Note: the PDK is modified. The flow below ran on IHP SG13G2 with a modified .lib file, in which the cells' delays, pin capacitances and power were randomly rescaled. The results are therefore not those of the original IHP SG13G2. The other PDK files (.lef, .gds, wire RC) are unchanged.

File: config.mk
export PLATFORM = ihp-sg13g2
export DESIGN_NAME = i2s_tx
export DESIGN_NICKNAME = d
export VERILOG_FILES = /design/src/rtl/i2s_pkg.sv /design/src/rtl/i2s_slot_shifter.sv /design/src/rtl/i2s_tx.sv
export SDC_FILE = /design/constraint.sdc
export NUM_CORES = 1
export LEC_CHECK = 0
export BUFFER_PORTS_ARGS = -buffer_cell sg13g2_buf_2
export CAP_MARGIN = 15
export CORE_MARGIN = 24
export CORE_UTILIZATION = 40
export DETAILED_ROUTE_END_ITERATION = 10
export LIB_FILES = /design/modified/sg13g2_stdcell_typ_1p20V_25C.lib
export MAX_ROUTING_LAYER = Metal4
export PLACE_DENSITY = 0.67
export SKIP_CTS_REPAIR_TIMING = 1
export SYNTH_ARGS = -nofsm -noshare
export SYNTH_HDL_FRONTEND = slang
export SYNTH_SLANG_ARGS = --single-unit
File: constraint.sdc
create_clock -name bclk -period 2.39 [get_ports bclk]
set_clock_uncertainty 0.15 [all_clocks]
set_input_delay 0.3585 -clock bclk [delete_from_list [all_inputs] [get_ports bclk]]
set_output_delay 0.3585 -clock bclk [all_outputs]
set_load 0.05 [all_outputs]
File: src/rtl/i2s_pkg.sv
// ============================================================================
// Module   : i2s_pkg
// Brief    : Shared I2S frame constants and types for the i2s_tx / i2s_rx pair.
// Revision : 1.0 - initial release
// ============================================================================
`default_nettype none

package i2s_pkg;

    localparam int FRAME_BCLKS = 64;
    localparam int SLOT_BCLKS  = 32;
    localparam int CNT_W       = $clog2(FRAME_BCLKS);

    typedef logic [CNT_W-1:0] bit_cnt_t;
    typedef logic [CNT_W-2:0] slot_pos_t;

    localparam bit_cnt_t CNT_LAST = bit_cnt_t'(FRAME_BCLKS - 1);

    // What happens to the shift words at the frame boundary.
    typedef enum logic [1:0] {
        XFER_NONE   = 2'd0,
        XFER_HOLD   = 2'd1,
        XFER_BYPASS = 2'd2,
        XFER_REPEAT = 2'd3
    } xfer_t;

    function automatic slot_pos_t slot_pos(input bit_cnt_t cnt);
        return cnt[CNT_W-2:0];
    endfunction

endpackage

`default_nettype wire

File: src/rtl/i2s_slot_shifter.sv
// ============================================================================
// Module   : i2s_slot_shifter
// Brief    : One channel word: parallel load, reload of last word, MSB-first shift.
// Revision : 1.0 - initial release
// ============================================================================
`default_nettype none

module i2s_slot_shifter #(
    parameter int BITSIZE = 16
) (
    input  logic               clk,
    input  logic               reset,
    input  logic               load,
    input  logic               reload,
    input  logic               shift,
    input  logic [BITSIZE-1:0] din,
    output logic               msb
);

    // word keeps the last loaded sample so an underrun can resend it.
    logic [BITSIZE-1:0] word;
    logic [BITSIZE-1:0] sreg;

    always_ff @(posedge clk or posedge reset) begin
        if (reset) begin
            word <= '0;
            sreg <= '0;
        end else if (load) begin
            word <= din;
            sreg <= din;
        end else if (reload) begin
            sreg <= word;
        end else if (shift) begin
            sreg <= {sreg[BITSIZE-2:0], 1'b0};
        end
    end

    assign msb = sreg[BITSIZE-1];

endmodule

`default_nettype wire

File: src/rtl/i2s_tx.sv
// ============================================================================
// Module   : i2s_tx
// Brief    : I2S transmitter, 64 bclk frame, holding register with bypass/repeat.
// Revision : 1.0 - initial release
// ============================================================================
`default_nettype none

module i2s_tx
    import i2s_pkg::*;
#(
    parameter int BITSIZE = 16
) (
    input  logic               bclk,
    input  logic               reset,
    input  logic [BITSIZE-1:0] left_in,
    input  logic [BITSIZE-1:0] right_in,
    input  logic               in_valid,
    output logic               in_ready,
    input  logic               clear_underrun,
    output logic               lrclk,
    output logic               sdata,
    output logic               frame_start,
    output logic               underrun
);

    localparam slot_pos_t LAST_J = slot_pos_t'(BITSIZE);

    bit_cnt_t           bit_cnt;
    bit_cnt_t           next_cnt;
    logic               run;
    logic               hold_full;
    logic [BITSIZE-1:0] hold_left;
    logic [BITSIZE-1:0] hold_right;

    xfer_t              xfer;
    slot_pos_t          next_j;
    logic               next_slot;
    logic               data_pos;
    logic               accept;
    logic               load;
    logic               reload;
    logic               msb_left;
    logic               msb_right;
    logic [BITSIZE-1:0] load_left;
    logic [BITSIZE-1:0] load_right;

    assign in_ready = ~hold_full;
    assign accept   = in_valid & in_ready;

    // Outputs are registered from the next count so they line up with bit_cnt.
    // The first edge after reset release holds the count at 0 to open a frame.
    always_comb begin
        next_cnt   = run ? bit_cnt + bit_cnt_t'(1) : '0;
        next_j     = slot_pos(next_cnt);
        next_slot  = next_cnt[CNT_W-1];
        data_pos   = (next_j != '0) && (next_j <= LAST_J);
        xfer       = XFER_NONE;
        if (run && (bit_cnt == CNT_LAST)) begin
            if (hold_full) begin
                xfer = XFER_HOLD;
            end else if (accept) begin
                xfer = XFER_BYPASS;
            end else begin
                xfer = XFER_REPEAT;
            end
        end
        load       = (xfer == XFER_HOLD) || (xfer == XFER_BYPASS);
        reload     = (xfer == XFER_REPEAT);
        load_left  = hold_full ? hold_left  : left_in;
        load_right = hold_full ? hold_right : right_in;
    end

    always_ff @(posedge bclk or posedge reset) begin
        if (reset) begin
            bit_cnt     <= '0;
            run         <= 1'b0;
            lrclk       <= 1'b0;
            sdata       <= 1'b0;
            frame_start <= 1'b0;
            hold_full   <= 1'b0;
            hold_left   <= '0;
            hold_right  <= '0;
            underrun    <= 1'b0;
        end else begin
            run         <= 1'b1;
            bit_cnt     <= next_cnt;
            lrclk       <= next_slot;
            frame_start <= (next_cnt == '0);
            sdata       <= data_pos & (next_slot ? msb_right : msb_left);

            if (xfer == XFER_HOLD) begin
                hold_full <= 1'b0;
            end else if (accept && (xfer != XFER_BYPASS)) begin
                hold_full  <= 1'b1;
                hold_left  <= left_in;
                hold_right <= right_in;
            end

            if (xfer == XFER_REPEAT) begin
                underrun <= 1'b1;
            end else if (clear_underrun) begin
                underrun <= 1'b0;
            end
        end
    end

    i2s_slot_shifter #(.BITSIZE(BITSIZE)) u_left (
        .clk    (bclk),
        .reset  (reset),
        .load   (load),
        .reload (reload),
        .shift  (data_pos & ~next_slot),
        .din    (load_left),
        .msb    (msb_left)
    );

    i2s_slot_shifter #(.BITSIZE(BITSIZE)) u_right (
        .clk    (bclk),
        .reset  (reset),
        .load   (load),
        .reload (reload),
        .shift  (data_pos & next_slot),
        .din    (load_right),
        .msb    (msb_right)
    );

endmodule

`default_nettype wire
File: ihp-sg13g2_excerpts/config.mk
# From ihp-sg13g2/config.mk (excerpt)
# A value set with ?= is a default, which the design's own settings replace.
export DONT_USE_CELLS += \
sg13g2_lgcp_1 \
sg13g2_sighold \
sg13g2_slgcp_1 \
sg13g2_dfrbp_2
export IO_PLACER_V ?= Metal2
export IO_PLACER_H ?= Metal3
export CORE_MARGIN ?= 17.5
export PLACE_DENSITY ?= 0.65
export MIN_ROUTING_LAYER    ?= Metal2
export MAX_ROUTING_LAYER    ?= Metal5
File: ihp-sg13g2_excerpts/tech.lef
# From ihp-sg13g2/lef/sg13g2_tech.lef (excerpt)
LAYER Metal1
  TYPE ROUTING ;
  DIRECTION HORIZONTAL ;
  PITCH 0.42 ;
  WIDTH 0.16 ;
END Metal1
LAYER Metal2
  TYPE ROUTING ;
  DIRECTION VERTICAL ;
  PITCH 0.48 ;
  WIDTH 0.20 ;
END Metal2
LAYER Metal3
  TYPE ROUTING ;
  DIRECTION HORIZONTAL ;
  PITCH 0.42 ;
  WIDTH 0.20 ;
END Metal3
LAYER Metal4
  TYPE ROUTING ;
  DIRECTION VERTICAL ;
  PITCH 0.48 ;
  WIDTH 0.20 ;
END Metal4
LAYER Metal5
  TYPE ROUTING ;
  DIRECTION HORIZONTAL ;
  PITCH 0.42 ;
  WIDTH 0.20 ;
END Metal5
# From ihp-sg13g2/lef/sg13g2_stdcell.lef (excerpt)
SITE CoreSite
  CLASS CORE ;
  SIZE 0.48 BY 3.78 ;
END CoreSite
File: ihp-sg13g2_excerpts/setRC.tcl
# From ihp-sg13g2/setRC.tcl (excerpt)
# kohm/um and pF/um, for estimates until the routed wires are extracted.
set_layer_rc -layer Metal2 -resistance 2.53519E-03 -capacitance 1.69121E-04
set_layer_rc -layer Metal3 -resistance 1.54329E-03 -capacitance 1.82832E-04
set_layer_rc -layer Metal4 -resistance 6.31424E-04 -capacitance 1.66454E-04
set_layer_rc -layer Metal5 -resistance 6.84051E-04 -capacitance 8.57431E-05
set_wire_rc -signal -resistance 2.07259E-03 -capacitance 1.73072E-04
set_wire_rc -clock -resistance 2.48603E-03 -capacitance 1.44812E-04
File: ihp-sg13g2_excerpts/modified/cells.lib
/* modified .lib: these are not the original PDK's values */
/* An excerpt, not the whole library; the values are the modified ones that the flow read. It holds,
   for a selection of cell families, the type with the most total area after synthesis (run 1). Some
   cells of the worst setup path after layout (run 1) are included. Some of that path's arcs have
   their delay table, with only the index points near the path's slews and loads. Of an arc's
   conditions, only those that set its delay on the path are kept. The other tables are samples, cut
   to their first index points. Everything else is left out. */
/* /design/modified/sg13g2_stdcell_typ_1p20V_25C.lib (modified) */
library (sg13g2_stdcell_typ_1p20V_25C) {
  delay_model : table_lookup;
  capacitive_load_unit (1,pf);
  leakage_power_unit : "1pW";
  time_unit : "1ns";
  voltage_unit : "1V";
  nom_voltage : 1.2;
  power_lut_template (POWER_7x7ds1) {
    variable_1 : input_transition_time;
    variable_2 : total_output_net_capacitance;
  }
  lu_table_template (TIMING_DELAY_7x7ds1) {
    variable_1 : input_net_transition;
    variable_2 : total_output_net_capacitance;
  }
  power_lut_template (passive_POWER_7x1ds1) {
    variable_1 : input_transition_time;
  }
  cell (sg13g2_a21oi_1) {
    area : 9.072;
    cell_leakage_power : 183.163;
    pin (Y) {
      direction : "output";
      function : "!((A1*A2)+B1)";
      timing () {
        related_pin : "A1";
        timing_sense : negative_unate;
        timing_type : combinational;
        cell_rise (TIMING_DELAY_7x7ds1) {
          index_1 ("0.0186, 0.0966, 0.174");
          index_2 ("0.001, 0.0234");
          values ( \
            "0.0408119, 0.155472", \
            "0.0632036, 0.183711", \
            "0.0754608, 0.207453" \
          );
        }
      }
    }
    pin (A1) {
      direction : "input";
      capacitance : 0.00322489;
    }
    pin (A2) {
      direction : "input";
      capacitance : 0.00326295;
    }
    pin (B1) {
      direction : "input";
      capacitance : 0.00307977;
    }
  }
  cell (sg13g2_and2_1) {
    area : 9.072;
    cell_leakage_power : 250.45;
    pin (X) {
      direction : "output";
      function : "(A*B)";
      timing () {
        related_pin : "A";
        timing_sense : positive_unate;
        timing_type : combinational;
        cell_rise (TIMING_DELAY_7x7ds1) {
          index_1 ("0.0186, 0.0966, 0.174");
          index_2 ("0.0234, 0.039");
          values ( \
            "0.0864525, 0.114422", \
            "0.107677, 0.135598", \
            "0.121725, 0.149791" \
          );
        }
      }
    }
    pin (A) {
      direction : "input";
      capacitance : 0.00251713;
    }
    pin (B) {
      direction : "input";
      capacitance : 0.00251076;
    }
  }
  cell (sg13g2_buf_1) {
    area : 7.2576;
    pin (X) {
      direction : "output";
      function : "A";
      timing () {
        related_pin : "A";
        timing_sense : positive_unate;
        timing_type : combinational;
        cell_rise (TIMING_DELAY_7x7ds1) {
          index_1 ("0.0966, 0.174, 0.3294");
          index_2 ("0.039, 0.0648");
          values ( \
            "0.140799, 0.193224", \
            "0.15647, 0.208984", \
            "0.179716, 0.231992" \
          );
        }
      }
    }
    pin (A) {
      direction : "input";
      capacitance : 0.00235393;
    }
  }
  cell (sg13g2_buf_8) {
    area : 23.5872;
    cell_leakage_power : 1565.48;
    pin (X) {
      direction : "output";
      function : "A";
    }
    pin (A) {
      direction : "input";
      capacitance : 0.00890841;
    }
  }
  cell (sg13g2_dfrbpq_1) {
    area : 48.9888;
    cell_leakage_power : 576.883;
    pin (Q) {
      direction : "output";
      function : "IQ";
      timing () {
        related_pin : "CLK";
        timing_sense : non_unate;
        timing_type : rising_edge;
        cell_rise (TIMING_DELAY_7x7ds1) {
          index_1 ("0.0186, 0.0966, 0.174");
          index_2 ("0.001, 0.0234, 0.039");
          values ( \
            "0.0984766, 0.13958, 0.166869", \
            "0.122146, 0.163612, 0.190974", \
            "0.138318, 0.179707, 0.207063" \
          );
        }
      }
    }
    pin (CLK) {
      direction : "input";
      capacitance : 0.0034621;
      internal_power () {
        rise_power (passive_POWER_7x1ds1) {
          index_1 ("0.0186, 0.0966");
          values ( \
            "0.0104945, 0.0101275" \
          );
        }
      }
    }
    pin (D) {
      direction : "input";
      capacitance : 0.00177452;
    }
    pin (RESET_B) {
      direction : "input";
      capacitance : 0.00635832;
    }
    ff (IQ,IQN) {
      clear : "RESET_B'";
      clocked_on : "CLK";
      next_state : "D";
    }
  }
  cell (sg13g2_inv_1) {
    area : 5.4432;
    cell_leakage_power : 66.7834;
    pin (Y) {
      direction : "output";
      function : "!(A)";
      timing () {
        related_pin : "A";
        timing_sense : negative_unate;
        timing_type : combinational;
        cell_rise (TIMING_DELAY_7x7ds1) {
          index_1 ("0.0186, 0.0966");
          index_2 ("0.001, 0.0234");
          values ( \
            "0.0131614, 0.054334", \
            "0.0254934, 0.0815226" \
          );
        }
      }
    }
    pin (A) {
      direction : "input";
      capacitance : 0.00289612;
    }
  }
  cell (sg13g2_mux2_1) {
    area : 18.144;
    cell_leakage_power : 517.312;
    pin (X) {
      direction : "output";
      function : "(!S*A0)+(S*A1)";
      timing () {
        related_pin : "S";
        timing_sense : negative_unate;
        timing_type : combinational;
        when : "(A0 * !A1)";
        cell_fall (TIMING_DELAY_7x7ds1) {
          index_1 ("0.174, 0.3294, 0.6408");
          index_2 ("0.001, 0.0234");
          values ( \
            "0.179737, 0.241012", \
            "0.208117, 0.26948", \
            "0.249628, 0.311012" \
          );
        }
      }
      internal_power () {
        related_pin : "S";
        rise_power (POWER_7x7ds1) {
          index_1 ("0.0186, 0.0966");
          index_2 ("0.001, 0.0234, 0.039");
          values ( \
            "0.00762449, 0.00794419, 0.00796729", \
            "0.00754776, 0.00785125, 0.00790031" \
          );
        }
      }
    }
    pin (A0) {
      direction : "input";
      capacitance : 0.00291958;
    }
    pin (A1) {
      direction : "input";
      capacitance : 0.00302884;
    }
    pin (S) {
      direction : "input";
      capacitance : 0.00530283;
    }
  }
  cell (sg13g2_nand2_1) {
    area : 7.2576;
    cell_leakage_power : 88.5577;
    pin (Y) {
      direction : "output";
      function : "!(A*B)";
    }
    pin (A) {
      direction : "input";
      capacitance : 0.00372285;
    }
    pin (B) {
      direction : "input";
      capacitance : 0.00384177;
    }
  }
  cell (sg13g2_nand3_1) {
    area : 9.072;
    pin (Y) {
      direction : "output";
      function : "!(A*B*C)";
      timing () {
        related_pin : "B";
        timing_sense : negative_unate;
        timing_type : combinational;
        cell_fall (TIMING_DELAY_7x7ds1) {
          index_1 ("0.0186, 0.0966, 0.174");
          index_2 ("0.0234, 0.039, 0.0648");
          values ( \
            "0.124504, 0.185885, 0.28737", \
            "0.147223, 0.208913, 0.310517", \
            "0.168043, 0.230811, 0.332773" \
          );
        }
      }
    }
    pin (A) {
      direction : "input";
      capacitance : 0.0037149;
    }
    pin (B) {
      direction : "input";
      capacitance : 0.00388224;
    }
    pin (C) {
      direction : "input";
      capacitance : 0.00384313;
    }
  }
  cell (sg13g2_nor2b_1) {
    area : 9.072;
    cell_leakage_power : 229.254;
    pin (Y) {
      direction : "output";
      function : "!(A+!B_N)";
    }
    pin (A) {
      direction : "input";
      capacitance : 0.00353741;
    }
    pin (B_N) {
      direction : "input";
      capacitance : 0.00274178;
    }
  }
  cell (sg13g2_nor2b_2) {
    area : 12.7008;
    pin (Y) {
      direction : "output";
      function : "!(A+!B_N)";
      timing () {
        related_pin : "A";
        timing_sense : negative_unate;
        timing_type : combinational;
        cell_rise (TIMING_DELAY_7x7ds1) {
          index_1 ("0.0966, 0.174, 0.3294, 0.6408");
          index_2 ("0.0468, 0.078");
          values ( \
            "0.177974, 0.25745", \
            "0.207523, 0.288133", \
            "0.258424, 0.347453", \
            "0.335253, 0.44524" \
          );
        }
      }
    }
    pin (A) {
      direction : "input";
      capacitance : 0.0068627;
    }
    pin (B_N) {
      direction : "input";
      capacitance : 0.00324337;
    }
  }
  cell (sg13g2_o21ai_1) {
    area : 9.072;
    cell_leakage_power : 221.62;
    pin (Y) {
      direction : "output";
      function : "!((A1+A2)*B1)";
      timing () {
        related_pin : "A1";
        timing_sense : negative_unate;
        timing_type : combinational;
        cell_rise (TIMING_DELAY_7x7ds1) {
          index_1 ("0.0186, 0.0966");
          index_2 ("0.001, 0.0234");
          values ( \
            "0.0334207, 0.111813", \
            "0.0476741, 0.128016" \
          );
        }
      }
      internal_power () {
        related_pin : "B1";
        rise_power (POWER_7x7ds1) {
          index_1 ("0.0186, 0.0966, 0.174");
          index_2 ("0.001, 0.0234");
          values ( \
            "0.00134639, 0.00175468", \
            "0.00122446, 0.00156704", \
            "0.00134234, 0.00145203" \
          );
        }
      }
    }
    pin (A1) {
      direction : "input";
      capacitance : 0.00438302;
    }
    pin (A2) {
      direction : "input";
      capacitance : 0.00434278;
    }
    pin (B1) {
      direction : "input";
      capacitance : 0.00417252;
    }
  }
  cell (sg13g2_or2_1) {
    area : 9.072;
    cell_leakage_power : 135.576;
    pin (X) {
      direction : "output";
      function : "(A+B)";
      timing () {
        related_pin : "A";
        timing_sense : positive_unate;
        timing_type : combinational;
        cell_rise (TIMING_DELAY_7x7ds1) {
          index_1 ("0.0186, 0.0966, 0.174");
          index_2 ("0.001, 0.0234, 0.039");
          values ( \
            "0.0417114, 0.0905323, 0.122673", \
            "0.0692125, 0.118421, 0.1506", \
            "0.0869478, 0.136799, 0.168949" \
          );
        }
      }
    }
    pin (A) {
      direction : "input";
      capacitance : 0.00278969;
    }
    pin (B) {
      direction : "input";
      capacitance : 0.00259575;
    }
  }
  cell (sg13g2_tiehi) {
    area : 7.2576;
    cell_leakage_power : 103.938;
    pin (L_HI) {
      direction : "output";
      function : "1";
    }
  }
  cell (sg13g2_xnor2_1) {
    area : 14.5152;
    cell_leakage_power : 260.988;
    pin (Y) {
      direction : "output";
      function : "!(A^B)";
      timing () {
        related_pin : "A";
        timing_sense : non_unate;
        timing_type : combinational;
        cell_rise (TIMING_DELAY_7x7ds1) {
          index_1 ("0.0186, 0.0966");
          index_2 ("0.001, 0.0234");
          values ( \
            "0.0407971, 0.139811", \
            "0.0614534, 0.163937" \
          );
        }
      }
    }
    pin (A) {
      direction : "input";
      capacitance : 0.00562179;
    }
    pin (B) {
      direction : "input";
      capacitance : 0.00508831;
    }
  }
}
Results with the modified .lib:
Word-level counts from Yosys, hierarchy flattened
Index checks and enable logic that the tools add are counted.

Output and inout bits: 5. Input port bits: 36. Bits in registers: 108.

Add/sub/neg operators: 1. Equal/unequal tests: 5. Magnitude comparators: 1. Reductions and logical operators: 11. Mux-type cells: 17. Bitwise logic cells: 7.

Operator list (number): $mux W16 (8); $add A6 B1 Y6 const B (1); $eq A6 B6 Y1 const B (1); $logic_not A6 Y1 (1); $mux W1 (6); $mux W6 (1); $reduce_bool A3 Y1 (2); $le A5 B5 Y1 const B (1); $reduce_bool A5 Y1 (1); $and A1 B1 Y1 (4); $eq A2 B2 Y1 const B (2); $mux W2 (2); $reduce_bool A2 Y1 (2); $logic_and A1 B1 Y1 (3); $not A1 Y1 (3); $eq A2 B1 Y1 const B (1); $ne A2 B2 Y1 const B (1); $reduce_and A2 Y1 (1); $logic_or A1 B1 Y1 (1).

Longest topological paths before layout
Gate-level depths: netlist (run 1).

Depth in word-level cells: 9. Gate-level depth with buffers: 9. Gate-level depth less buffers: 4.

Modules after synthesis
Synthesis (run 1) repeated with hierarchy kept, for this count alone.

Cell total of the unflattened synthesis: 486. Area, all modules: 9257.1 um2.

Modules (own cells, without submodules): i2s_slot_shifter (cells an instance 166, instances 2, area an instance 2720.7 um2, sequential area each 1567.6 um2); i2s_tx (cells an instance 154, instances 1, area an instance 3815.7 um2, sequential area each 2106.5 um2).

Least setup slack after synthesis (run 1)
OpenSTA, ideal clock, no wires.

Path type: in2reg. Start point: in in_valid. End point: reg u_right.sreg[4]. Arrival time: 886 ps. Stages on the path: 6. Required time: 2166 ps. Path buffers: 3. Setup slack: 1281 ps. Library setup time: 74 ps. Cell sequence: buf_2 > buf_2 > buf_2 > mux2_2 > a21oi_1 > o21ai_1.

Cells in the longest elaborated chain, start to end: 7.

Ends and longest elaborated chain: from (decl) (line i2s_tx.sv:17) `input logic in_valid,`; $and A1 B1 Y1 (*) (line i2s_tx.sv:48) `assign accept = in_valid & in_ready;`; $mux W1 (*) (line i2s_tx.sv:61) `end else if (accept) begin`; $mux W2 (*) (line i2s_tx.sv:59) `if (hold_full) begin`; $mux W2 (*) (line i2s_tx.sv:58) `if (run && (bit_cnt == CNT_LAST)) begin`; $eq A2 B2 Y1 (tied with other cells) (line i2s_tx.sv:68) `reload = (xfer == XFER_REPEAT);`; $mux W16 or $logic_or A1 B1 Y1 (tied branches) (line i2s_slot_shifter.sv:31, i2s_tx.sv:67); $mux W16 or $reduce_bool A3 Y1 (tied branches); to (signal assigned) (line i2s_slot_shifter.sv:30) `sreg <= din;`; to (signal assigned) (line i2s_slot_shifter.sv:32) `sreg <= word;`; to (signal assigned) (line i2s_slot_shifter.sv:34) `sreg <= {sreg[BITSIZE-2:0], 1'b0};`; to (decl) (line i2s_slot_shifter.sv:22) `logic [BITSIZE-1:0] sreg;`.

Mark *: on every way between the ends. The rest lies on a longest branch, timed or not. A chain may end at the register's enable or synchronous reset.

Final worst setup path (run 1)
Start point: reg bit_cnt[5]. End point: reg u_right.word[4].

Cells in the longest elaborated chain, start to end: 5.

Ends and longest elaborated chain: from (decl) (line i2s_tx.sv:28) `bit_cnt_t bit_cnt;`; from (signal assigned) (line i2s_tx.sv:86) `bit_cnt <= next_cnt;`; $eq A6 B6 Y1 (*) (line i2s_tx.sv:58); $logic_and A1 B1 Y1 (*) (line i2s_tx.sv:58); $mux W2 (*) (line i2s_tx.sv:58); $eq A2 B1 Y1 or $eq A2 B2 Y1 (tied branches) (line i2s_tx.sv:67) `load = (xfer == XFER_HOLD) || (xfer == XFER_BYPASS);`; $logic_or A1 B1 Y1 (*) (line i2s_tx.sv:67); to (signal assigned) (line i2s_slot_shifter.sv:29) `word <= din;`; to (decl) (line i2s_slot_shifter.sv:21) `logic [BITSIZE-1:0] word;`.

Marked as above.

Cells and area after synthesis (run 1), for the excerpt's cell types
Cells by type: dfrbpq_1 (number 107, area 5241.8 um2); mux2_1 (number 113, area 2050.3 um2); o21ai_1 (number 49, area 444.5 um2); buf_8 (number 16, area 377.4 um2); a21oi_1 (number 27, area 244.9 um2); nor2b_1 (number 22, area 199.6 um2); and2_1 (number 18, area 163.3 um2); nand2_1 (number 21, area 152.4 um2); inv_1 (number 22, area 119.8 um2); xnor2_1 (number 4, area 58.1 um2); buf_1 (number 7, area 50.8 um2); or2_1 (number 4, area 36.3 um2); nand3_1 (number 3, area 27.2 um2); nor2b_2 (number 1, area 12.7 um2); tiehi (number 1, area 7.3 um2); types not in the excerpt (17) (number 70, area 961.0 um2); all cells (number 485, area 10147.3 um2).

Cell delays on the worst setup path of the routed design (run 1)
Extracted parasitics: loads include the wires, and delays are computed at the effective capacitance, not at the whole load.

Path type: reg2reg. Launch clock arrival: 0.2098 ns.

Arcs: dfrbpq_1 (arc CLK -> Q, transitions rise -> rise, input wire delay 0.0000 ns, slew at the input 0.0202 ns, output load 0.0381 pF, arc delay 0.1654 ns); and2_1 (arc A -> X, transitions rise -> rise, input wire delay 0.0005 ns, slew at the input 0.1004 ns, output load 0.0281 pF, arc delay 0.1166 ns); nand3_1 (arc B -> Y, transitions rise -> fall, input wire delay 0.0001 ns, slew at the input 0.0782 ns, output load 0.0577 pF, arc delay 0.2764 ns); nor2b_2 (arc A -> Y, transitions fall -> rise, input wire delay 0.0005 ns, slew at the input 0.3189 ns, output load 0.0549 pF, arc delay 0.2770 ns); buf_1 (arc A -> X, transitions rise -> rise, input wire delay 0.0002 ns, slew at the input 0.2422 ns, output load 0.0492 pF, arc delay 0.1869 ns); buf_1 (arc A -> X, transitions rise -> rise, input wire delay 0.0006 ns, slew at the input 0.1503 ns, output load 0.0625 pF, arc delay 0.1982 ns); mux2_1 (arc S -> X, transitions rise -> fall, input wire delay 0.0024 ns, slew at the input 0.1888 ns, output load 0.0040 pF, arc delay 0.1906 ns).

Arrival time: 1.6252 ns. Required time: 2.3776 ns. Setup slack: 0.7523 ns.

Results with the modified .lib:
==> results of run 1 <==
[cell usage after synthesis]
cell | count | area, µm²
inv_1 | 22 | 119.8
xnor2_1 | 4 | 58.06
buf_8 | 16 | 377.4
a22oi_1 | 16 | 173.6
nor2_1 | 4 | 29.03
buf_2 | 8 | 72.58
mux2_2 | 7 | 139.7
dfrbpq_1 | 107 | 5242
a21o_2 | 1 | 14.52
and3_1 | 3 | 38.10
mux2_1 | 113 | 2050
and4_2 | 1 | 16.33
o21ai_1 | 49 | 444.5
tiehi | 1 | 7.258
a221oi_1 | 3 | 43.55
buf_4 | 4 | 58.06
or2_1 | 4 | 36.29
a21oi_1 | 27 | 244.9
nand3b_1 | 1 | 12.70
nor2b_1 | 22 | 199.6
nand2b_2 | 1 | 14.52
nand2b_1 | 4 | 36.29
buf_1 | 7 | 50.80
buf_16 | 3 | 136.1
nand2_1 | 21 | 152.4
and2_1 | 18 | 163.3
a21o_1 | 11 | 139.7
nand4_1 | 1 | 10.89
nand3_1 | 3 | 27.22
nor2_2 | 1 | 10.89
xor2_1 | 1 | 14.52
nor2b_2 | 1 | 12.70
[registers in the layout, summed over array words and instances (netlist names), 6 cells and up]
signal        count
u_left.word      16
hold_right       16
hold_left        16
u_right.word     16
bit_cnt           6
u_right.sreg     16
u_left.sreg      16
[through the flow]
stage | hold slack (ns) | cell area, µm² | power, mW | cells | worst slack, ns
after floorplan | 0.01614 | 10150 | 2.569 | 485 | 0.3715
after global placement | 0.02375 | 10250 | 2.633 | 547 | 0.7914
after detailed placement | 0.02587 | 10250 | 2.641 | 547 | 0.7572
after CTS | 0.03010 | 11070 | 4.334 | 569 | 0.7180
after global routing | 0.03441 | 11070 | 4.433 | 569 | 0.6144
final | 0.02644 | 11070 | 4.313 | 569 | 0.7523
[cells by family (layout without fill, tap and decap cells)]
family	count (synthesis)	in the layout	synth area share [%]
muxes	120	120	21.58
AOI/OAI and AO/OA	107	107	10.45
DFF	107	107	51.66
and+or+nand+nor	85	85	7.492
buffers and inverters	60	144	8.028
xor gates and xnor gates	5	5	0.7152
other	1	1	0.07152
[per-layer routing]
layer / part of all wire (%) / GRT usage, % / routed length, µm
Metal4: 1.5 / 0.03100 / 249
Metal3: 42 / 7.933 / 6817
Metal2: 56 / 13.35 / 9102
Metal5: 0 / - / 0
[worst paths after layout]
| check | from | to | slack (ns) | cells after the start |
|---|---|---|---|---|
| min in group asynchronous | reset | hold_right[3] | 0.24 | 2 |
| hold reg to reg | underrun | underrun | 0.03 | 2 |
| hold / removal | underrun | underrun | 0.03 | 2 |
| max in group asynchronous | reset | u_right.sreg[2] | 1.30 | 5 |
| setup / recovery | bit_cnt[5] | u_right.word[4] | 0.75 | 6 |
| setup reg to reg | bit_cnt[5] | u_right.word[4] | 0.75 | 6 |
[critical path, stage by stage, from the launching register on]
cell	delay, ns
dfrbpq_1	0.17
and2_1	0.12
nand3_1	0.28
nor2b_2	0.28
buf_1	0.19
buf_1	0.20
mux2_1	0.19
[cells in the final DEF (no fill, tap or decap), drive strengths merged]
cell type  count
a21o          12
a21oi         27
a221oi         3
a22oi         16
and2          18
and3           3
and4           1
buf          122
dfrbpq       107
inv           22
mux2         120
nand2         21
nand2b         5
nand3          3
nand3b         1
nand4          1
nor2           5
nor2b         23
o21ai         49
or2            4
tiehi          1
xnor2          4
xor2           1
[power by group]
| group | switching (mW) | internal (mW) | total (mW) |
|---|---|---|---|
| Clock | 0.560 | 1.12 | 1.69 |
| Sequential | 0.0328 | 2.35 | 2.38 |
| Combinational | 0.131 | 0.117 | 0.248 |
[area by class of cell]
cell class / count / area (µm²)
Multi-Input combinational cell: 317 / 4084
Clock buffer: 22 / 821.9
Timing Repair Buffer: 100 / 798.3
Fill cell: 1387 / 13550
Sequential cell: 107 / 5242
Inverter: 22 / 119.8
Tie cell: 1 / 7.258
==> metrics.cfg, run 1 <==
[run_status]
outcome = finished, violations left
violations = max-fanout violations

[clock_network]
cts_tree = built
cts-root-buf = buf_8
numCtsBuffers = 17
cts.path.max_buffers = 2
h-tree-depth = 4
clkTransAtPathRegs_ns = 0.02
cts.sinks = 107
clock_latency_ns = 0.21

[floorplan]
fp.dieH_um = 207.3
die_w_um = 207.3
start_util_pct = 41.21
die_area_mm2 = 0.04297
nWellTaps = 0
fp.coreArea_mm2 = 0.02462
ioPinCount = 41
num_rows = 41

[timing]
finalSetupViolations = 0
rsz0062_at_grt = no
finalCritPeriodShare_pct = 68.52
finalMaxSlewViolations = 0
period_needed_ns = 1.638
drv_fanout = 1
max_freq_mhz = 610.6
hold_violations = 0
maxSlewHeadroom_pct = 87.28
worstMarginPinSlew_ns = 0.3189
setup_tns_ns = 0

[logic_synthesis]
yosysUniqueCellTypes = 32
ys_seq_area_share_pct = 51.66
syn_area_per_cell_um2 = 20.92
synthesis.nets = 521
syn_area_mm2 = 0.01015
synth_seq_cells = 107
synth_warnings = 1
synthCells = 485

[detailed_routing]
drc = 0
via_count = 3667
wire_per_inst_um = 28.42
routed_wirelength_um = 16170
first_iter_violations = 176
vias_per_cell = 6.445
dr.pass1.iters = 4
ant_nets = 0

[final_layout]
area_delta_synth_final_pct = 9.119
diodes = 0
fin_nets = 602
final_core_util_pct = 44.97
drive_gt1_share_pct = 13.01

[run]
cap_violations = 0

[worst_setup_path]
crit_fanout = 8
critPathLaunchType = register
setup.worst_path.end_class = register
worstPathRequired_ns = 2.38
critical_path_class = register to register
arrival_ns = 1.63

[grt]
track_usage_pct = 7.175
overflow = 0
grt_max_degree = 17
grt_pass1_vias = 3974
antenna_found_initial = 0
grt_first_pass_wirelength_um = 25520

[power_and_ir_drop]
ir_drop_mv = 2.659
power.density_mw_per_mm2 = 389.5
p_leak_nw = 1648

[place]
dp_hpwl_um = 12250
gp_congestion = 0.5634
numPortBuffers = 40

[worst_hold_path]
min_path_type = register to register

Power figures use the tool's default switching activity.
==> run 2: changes to the inputs <==
- ABC_AREA: unset -> 1
- PLACE_DENSITY: 0.67 -> 0.7
- clock period: 2.39 -> 1.5 ns (I/O delays scaled with it)
Results with the modified .lib:
==> run 2 against run 1 <==
The run ends with negative hold slack, max-fanout violations unresolved. Area after synthesis down 5.0%. Maximum frequency up 31%. Clock-buffer cell count unchanged. Final cell count up 41%. Sequential power up 54%. Setup slack worse by 0.50 ns. Clock power up 58%. Global-route usage up 0.17 points. First-iteration DRC count up 33%. Hold slack worse by 0.036 ns. Critical path type unchanged. Critical endpoint is now u_left.sreg[1]. Highest routed layer unchanged.
==> metrics.cfg, run 2 <==
[logic_synthesis]
syn_area_mm2 = 0.009645  ; was 0.01015 mm²
yosys.area.top_type = dfrbpq_1  ; unchanged
synthesis.nets = 712  ; was 521
synth_seq_cells = 107  ; unchanged
synth_warnings = 1  ; unchanged
syn_area_per_cell_um2 = 14.27  ; was 20.92 µm²
ys_top_cells_by_area = dfrbpq_1 54%, nand2_1 12%, o21ai_1 10%  ; was dfrbpq_1 52%, mux2_1 20%, o21ai_1 4.4%
yosysUniqueCellTypes = 21  ; was 32
ys_seq_area_share_pct = 54.35  ; was 51.66%
synthTopCellsByCount = 157 x inv_1, 157 x nand2_1, 107 x dfrbpq_1, 107 x o21ai_1, 37 x nand3_1  ; was 113 x mux2_1, 107 x dfrbpq_1, 49 x o21ai_1, 27 x a21oi_1
synthCells = 676  ; was 485
ys.flop_type = dfrbpq_1  ; unchanged
synth_top_area_share_pct = 54.35  ; was 51.66%

[clock_network]
cts-root-buf = buf_8  ; unchanged
cts_tree = built  ; unchanged
clkTransAtPathRegs_ns = 0.02  ; about the same
cts.sinks = 107  ; unchanged
h-tree-depth = 4  ; unchanged
clock_latency_ns = 0.21  ; about the same
numCtsBuffers = 17  ; unchanged
cts.path.max_buffers = 2  ; unchanged

[worst_setup_path]
critPathSlowestCell = dfrbpq_1  ; was nand3_1
setup.worst_path.end_class = register  ; unchanged
worstPathRequired_ns = 1.50  ; was 2.38 ns
worst_r2r_path_depth = 11  ; was 6
crit_end = u_left.sreg[1]  ; was u_right.word[4]
critPathLaunchType = register  ; unchanged
crit_path_start = bit_cnt[0]  ; was bit_cnt[5]
critical_path_class = register to register  ; unchanged
cp_common_cell = buf_1  ; unchanged
cpPeakStageDelay_ns = 0.14  ; was 0.28 ns
r2r_slack_ns = 0.25  ; was 0.75 ns
crit_chain = nand3_1, inv_2, nand4_1, inv_2, nand2_2, buf_1, buf_1, buf_1, o21ai_1, nand3_1, nand2_1  ; was and2_1, nand3_1, nor2b_2, buf_1, buf_1, mux2_1
r2r-end = u_left.sreg[1]  ; was u_right.word[4]
crit_fanout = 8  ; unchanged
worstReg2RegStart = bit_cnt[0]  ; was bit_cnt[5]
arrival_ns = 1.25  ; was 1.63 ns

[power_and_ir_drop]
seq_power_share_pct = 54.9  ; was 55.2%
combPwrFrac_pct = 5.0  ; was 5.8%
power.density_mw_per_mm2 = 582.3  ; was 389.5 mW/mm²
ir_drop_mv = 9.113  ; was 2.659 mV
clkPwrFrac_pct = 40.0  ; was 39.1%
netSwitchingPower_mw = 1.106  ; was 0.7235 mW
total_power_mw = 6.668  ; was 4.313 mW
intPower_mw = 5.560  ; was 3.588 mW
swShare_pct = 16.59  ; was 16.77%
p_leak_nw = 1432  ; was 1648 nW

[timing]
period_needed_ns = 1.252  ; was 1.638 ns
setup_tns_ns = 0  ; unchanged
drv_fanout = 1  ; unchanged
rsz0062_at_grt = no  ; unchanged
max_freq_mhz = 798.6  ; was 610.6 MHz
finalSetupViolations = 0  ; unchanged
hold_violations = 6  ; was 0
maxSlewHeadroom_pct = 86.34  ; was 87.28%
worstMarginPinSlew_ns = 0.3425  ; was 0.3189 ns
finalMaxSlewViolations = 0  ; unchanged
whs_ns = -0.009694  ; was 0.02644 ns
finalCritPeriodShare_pct = 83.48  ; was 68.52%

[floorplan]
start_util_pct = 41.15  ; was 41.21%
ioPinCount = 41  ; unchanged
fp.coreArea_mm2 = 0.02344  ; was 0.02462 mm²
die_w_um = 203.3  ; was 207.3 µm
die_area_mm2 = 0.04132  ; was 0.04297 mm²
nWellTaps = 0  ; unchanged
fp.dieH_um = 203.3  ; was 207.3 µm
num_rows = 40  ; was 41

[run_status]
outcome = finished, violations left  ; unchanged
violations = negative hold slack, max-fanout violations  ; was max-fanout violations

[final_layout]
drive_gt1_share_pct = 12.36  ; was 13.01%
fill_cells = 1359  ; was 1387
fin_nets = 834  ; was 602
final_cell_mix = 157 x nand2_1, 156 x inv_1, 107 x o21ai_1, 107 x dfrbpq_1, 60 x buf_1  ; was 113 x mux2_1, 107 x dfrbpq_1, 60 x buf_1
diodes = 0  ; unchanged
area_delta_synth_final_pct = 18.72  ; was 9.119%
final_common_cell = nand2_1  ; was mux2_1

[detailed_routing]
dr.pass1.iters = 4  ; unchanged
drc = 0  ; unchanged
routed_wirelength_um = 15990  ; was 16170 µm
first_iter_violations = 234  ; was 176
via_count = 4315  ; was 3667
ant_nets = 0  ; unchanged
vias_per_cell = 5.387  ; was 6.445
wire_per_inst_um = 19.96  ; was 28.42 µm

[grt]
metal4_usage_pct = 0  ; was 0.03100%
overflow = 0  ; unchanged
grt_pass1_vias = 4342  ; was 3974
grt_util_metal3_pct = 8.743  ; was 7.933%
track_usage_pct = 7.345  ; was 7.175%
grt.busiest_layer = Metal2  ; unchanged
grt_first_pass_wirelength_um = 25720  ; was 25520 µm
antenna_found_initial = 0  ; unchanged
grt_util_metal2_pct = 12.90  ; was 13.35%
grt_max_degree = 17  ; unchanged

[place]
numPortBuffers = 40  ; unchanged
gp_congestion = 0.5780  ; was 0.5634
dp_hpwl_um = 12210  ; was 12250 µm

[run]
cap_violations = 0  ; unchanged

[worst_hold_path]
min_path_type = primary input to register  ; was register to register

[run 2: cell types whose count changed after synthesis, sizes merged, moves of 6 or more]
cell,before,now
inv,22,160
a21oi,27,33
nor2b,23,2
o21ai,49,107
and2,18,0
mux2,120,0
a22oi,16,0
a21o,12,1
nand3,3,37
nand2,21,174
[run 2: worst min-delay path by stage]
| stage | startpoint | to | slack, ns | depth (start not counted) |
|---|---|---|---|---|
| CTS | clear_underrun | underrun | -0.07 | 2 |
| floorplan | u_right.sreg[12] | u_right.sreg[12] | 0.01 | 2 |
| detailed placement | underrun | underrun | 0.02 | 2 |
| global placement | underrun | underrun | 0.02 | 2 |
| finish | right_in[0] | hold_right[0] | -0.01 | 3 |
| global route | right_in[12] | hold_right[12] | 0.0009 | 3 |
[run 2: logic make-up after synthesis]
group / Yosys count / share of synthesized area [%]
other cells: 1 / 0.07524
buf+inv: 195 / 12.85
flops: 107 / 54.35
compound gates: 141 / 13.30
simple gates: 232 / 19.43
[run 2: layer usage]
metal | vias up | routed length (µm)
Metal5 | - | 0
Metal4 | 0 | 409
Metal3 | 66 | 7102
Metal2 | 1855 | 8477
Metal1 | 2394 | -
[run 2: metrics by stage]
stage	setup slack [ns]	utilization (%)	cells	cell area (µm²)
5_1_grt	0.07329	48.85	801	11450
6_report	0.2478	48.85	801	11450
4_1_cts	0.2513	47.11	776	11040
2_1_floorplan	0.3012	-	676	9647
3_5_place_dp	0.2660	43.60	754	10220
3_3_place_gp	0.2915	43.60	754	10220
[run 2: worst max-delay path, delay by kind of cell, from the launching register on]
family          cells  cell delay (ns)
buf+inv             5             0.48
flops               1             0.14
simple gates        5             0.37
compound gates      1             0.04
[run 2: cell type report]
cell class | count | area, µm² | area share [%]
clock buffer | 22 | 821.9 | 7.178
timing repair buffer | 138 | 1344 | 11.74
multi-input combinational | 373 | 3157 | 27.57
sequential | 107 | 5242 | 45.78
inverter | 160 | 878.2 | 7.669
tie | 1 | 7.258 | 0.06338
[run 2: power groups by stage]
stage	sequential [mW]	combinational, mW	clock [mW]
after floorplan	3.68	0.201	0
after global placement	3.68	0.286	0
after detailed placement	3.68	0.293	0
after CTS	3.66	0.295	2.71
after global routing	3.67	0.376	2.82
final	3.66	0.336	2.67
==> run 3: changes to the inputs <==
- clock period: 1.5 -> 1.06 ns (I/O delays scaled with it)
Results with the modified .lib:
==> run 3 against run 2 <==
The run ends with max-fanout violations unresolved. Non-clock buffer count up 30. Final cell count grew 3.7%. Register-to-register slack worse by 0.20 ns. Maximum frequency increased by 24%. Die area stayed put. Sequential share of layout area decreased by 2.8 points. Largest cell class unchanged. Setup slack got worse by 0.20 ns.
==> metrics.cfg, run 3 (synthesis gave the netlist of run 2 again) <==
[run_status]
outcome = finished, violations left  ; unchanged
violations = max-fanout violations  ; was negative hold slack, max-fanout violations

[worst_setup_path]
worstPathRequired_ns = 1.04  ; was 1.50 ns
crit_fanout = 7  ; was 8
critPathLaunchType = register  ; unchanged
setup.worst_path.end_class = register  ; unchanged
critical_path_class = register to register  ; unchanged
arrival_ns = 0.99  ; was 1.25 ns

[grt]
grt_pass1_vias = 4458  ; was 4342
antenna_found_initial = 0  ; unchanged
grt_max_degree = 17  ; unchanged
track_usage_pct = 7.425  ; was 7.345%
overflow = 0  ; unchanged
grt_first_pass_wirelength_um = 26000  ; was 25720 µm

[timing]
finalSetupViolations = 0  ; unchanged
period_needed_ns = 1.011  ; was 1.252 ns
hold_violations = 0  ; was 6
setup_tns_ns = 0  ; unchanged
whs_ns = 0.02351  ; was -0.009694 ns
drv_fanout = 1  ; unchanged
maxSlewHeadroom_pct = 92.83  ; was 86.34%
finalMaxSlewViolations = 0  ; unchanged
rsz0062_at_grt = yes  ; was no
max_freq_mhz = 989.0  ; was 798.6 MHz
worstMarginPinSlew_ns = 0.1797  ; was 0.3425 ns
finalCritPeriodShare_pct = 95.39  ; was 83.48%

[final_layout]
fin_area_mm2 = 0.01221  ; was 0.01145 mm²
fin_cells = 831  ; was 801
area_delta_synth_final_pct = 26.56  ; was 18.72%
fill_cells = 1311  ; was 1359
drive_gt1_share_pct = 20.10  ; was 12.36%
final_cell_mix = 151 x inv_1, 151 x nand2_1, 107 x o21ai_1  ; was 157 x nand2_1, 156 x inv_1, 107 x o21ai_1, 107 x dfrbpq_1, 60 x buf_1
diodes = 0  ; unchanged
fin_nets = 864  ; was 834

[detailed_routing]
drc = 0  ; unchanged
via_count = 4459  ; was 4315
ant_nets = 0  ; unchanged
dr.pass1.iters = 4  ; unchanged
vias_per_cell = 5.366  ; was 5.387
routed_wirelength_um = 16970  ; was 15990 µm
wire_per_inst_um = 20.42  ; was 19.96 µm
first_iter_violations = 208  ; was 234

[place]
place_area_mm2 = 0.01053  ; was 0.01022 mm²
numPortBuffers = 40  ; unchanged
dp_cells = 767  ; was 754
gp_congestion = 0.5810  ; was 0.5780
dp_hpwl_um = 12440  ; was 12210 µm

[floorplan]
die_area_mm2 = 0.04132  ; unchanged
ioPinCount = 41  ; unchanged
fp.coreArea_mm2 = 0.02344  ; unchanged
num_rows = 40  ; unchanged
nWellTaps = 0  ; unchanged
fp.dieH_um = 203.3  ; unchanged
die_w_um = 203.3  ; unchanged
start_util_pct = 41.15  ; unchanged

[clock_network]
cts.sinks = 107  ; unchanged
clock_latency_ns = 0.21  ; about the same
numCtsBuffers = 17  ; unchanged
h-tree-depth = 4  ; unchanged
cts_tree = built  ; unchanged
cts-root-buf = buf_8  ; unchanged
clkTransAtPathRegs_ns = 0.02  ; about the same
cts.path.max_buffers = 2  ; unchanged

[power_and_ir_drop]
p_leak_nw = 1390  ; was 1432 nW
total_power_mw = 9.486  ; was 6.668 mW
ir_drop_mv = 10.44  ; was 9.113 mV
power.density_mw_per_mm2 = 777.1  ; was 582.3 mW/mm²

[run]
cap_violations = 0  ; unchanged

[worst_hold_path]
min_path_type = register to register  ; was primary input to register

## run 3: changes by cell type in the layout (fill, tap and decap cells not counted), sizes merged
| cell | change |
|---|---|
| buf | +22 |
| dlygate4sd3 | +8 |
## run 3: report_power, final
part | total, mW | internal, mW | switching, mW
clock network | 3.79 | 2.53 | 1.26
logic | 0.513 | 0.242 | 0.272
registers | 5.18 | 5.12 | 0.0590
## run 3: path summary, 6_finish.rpt
check | depth (start not counted) | from | endpoint | slack [ns]
worst max-delay path | 10 | bit_cnt[2] | u_right.word[8] | 0.05
worst min-delay path | 2 | underrun | underrun | 0.02
worst max register to register | 10 | bit_cnt[2] | u_right.word[8] | 0.05
worst min register to register | 2 | underrun | underrun | 0.02
max in group asynchronous | 4 | reset | hold_left[8] | 0.53
min in group asynchronous | 3 | reset | u_right.sreg[10] | 0.03
## run 3: worst max-delay path: stages (launching register included)
cell and delay [ns]:
dfrbpq_1 0.11, nand3_1 0.08, inv_2 0.03, nand4_1 0.08
inv_2 0.04, nand2_2 0.06, nor2_2 0.10, buf_2 0.09
inv_4 0.04, buf_4 0.07, a21oi_1 0.07
## run 3: area by class of cell
type                            instances  area [µm²]  share of cell area (%)
Sequential cell                       107        5245                   42.97
Tie cell                                1       7.258                 0.05945
Inverter                              160       894.5                   7.328
Multi-Input combinational cell        373        3262                   26.72
Timing Repair Buffer                  168        1976                   16.19
Clock buffer                           22       821.9                   6.733
## run 3: stage by stage
| stage | utilization [%] | worst slack [ns] |
|---|---|---|
| 4_1_cts | 48.41 | -0.08696 |
| 3_5_place_dp | 44.90 | -0.07072 |
| 5_1_grt | 52.07 | -0.03367 |
| 2_1_floorplan | - | 0.01759 |
| 6_report | 52.07 | 0.04890 |
| 3_3_place_gp | 44.87 | 0.03902 |
## run 3: layer usage
metal	GRT usage, %	vias to the layer above	wire [µm]
Metal5	-	-	0
Metal4	0	0	530
Metal3	8.677	66	7455
Metal2	13.25	1937	8981
Metal1	-	2456	-
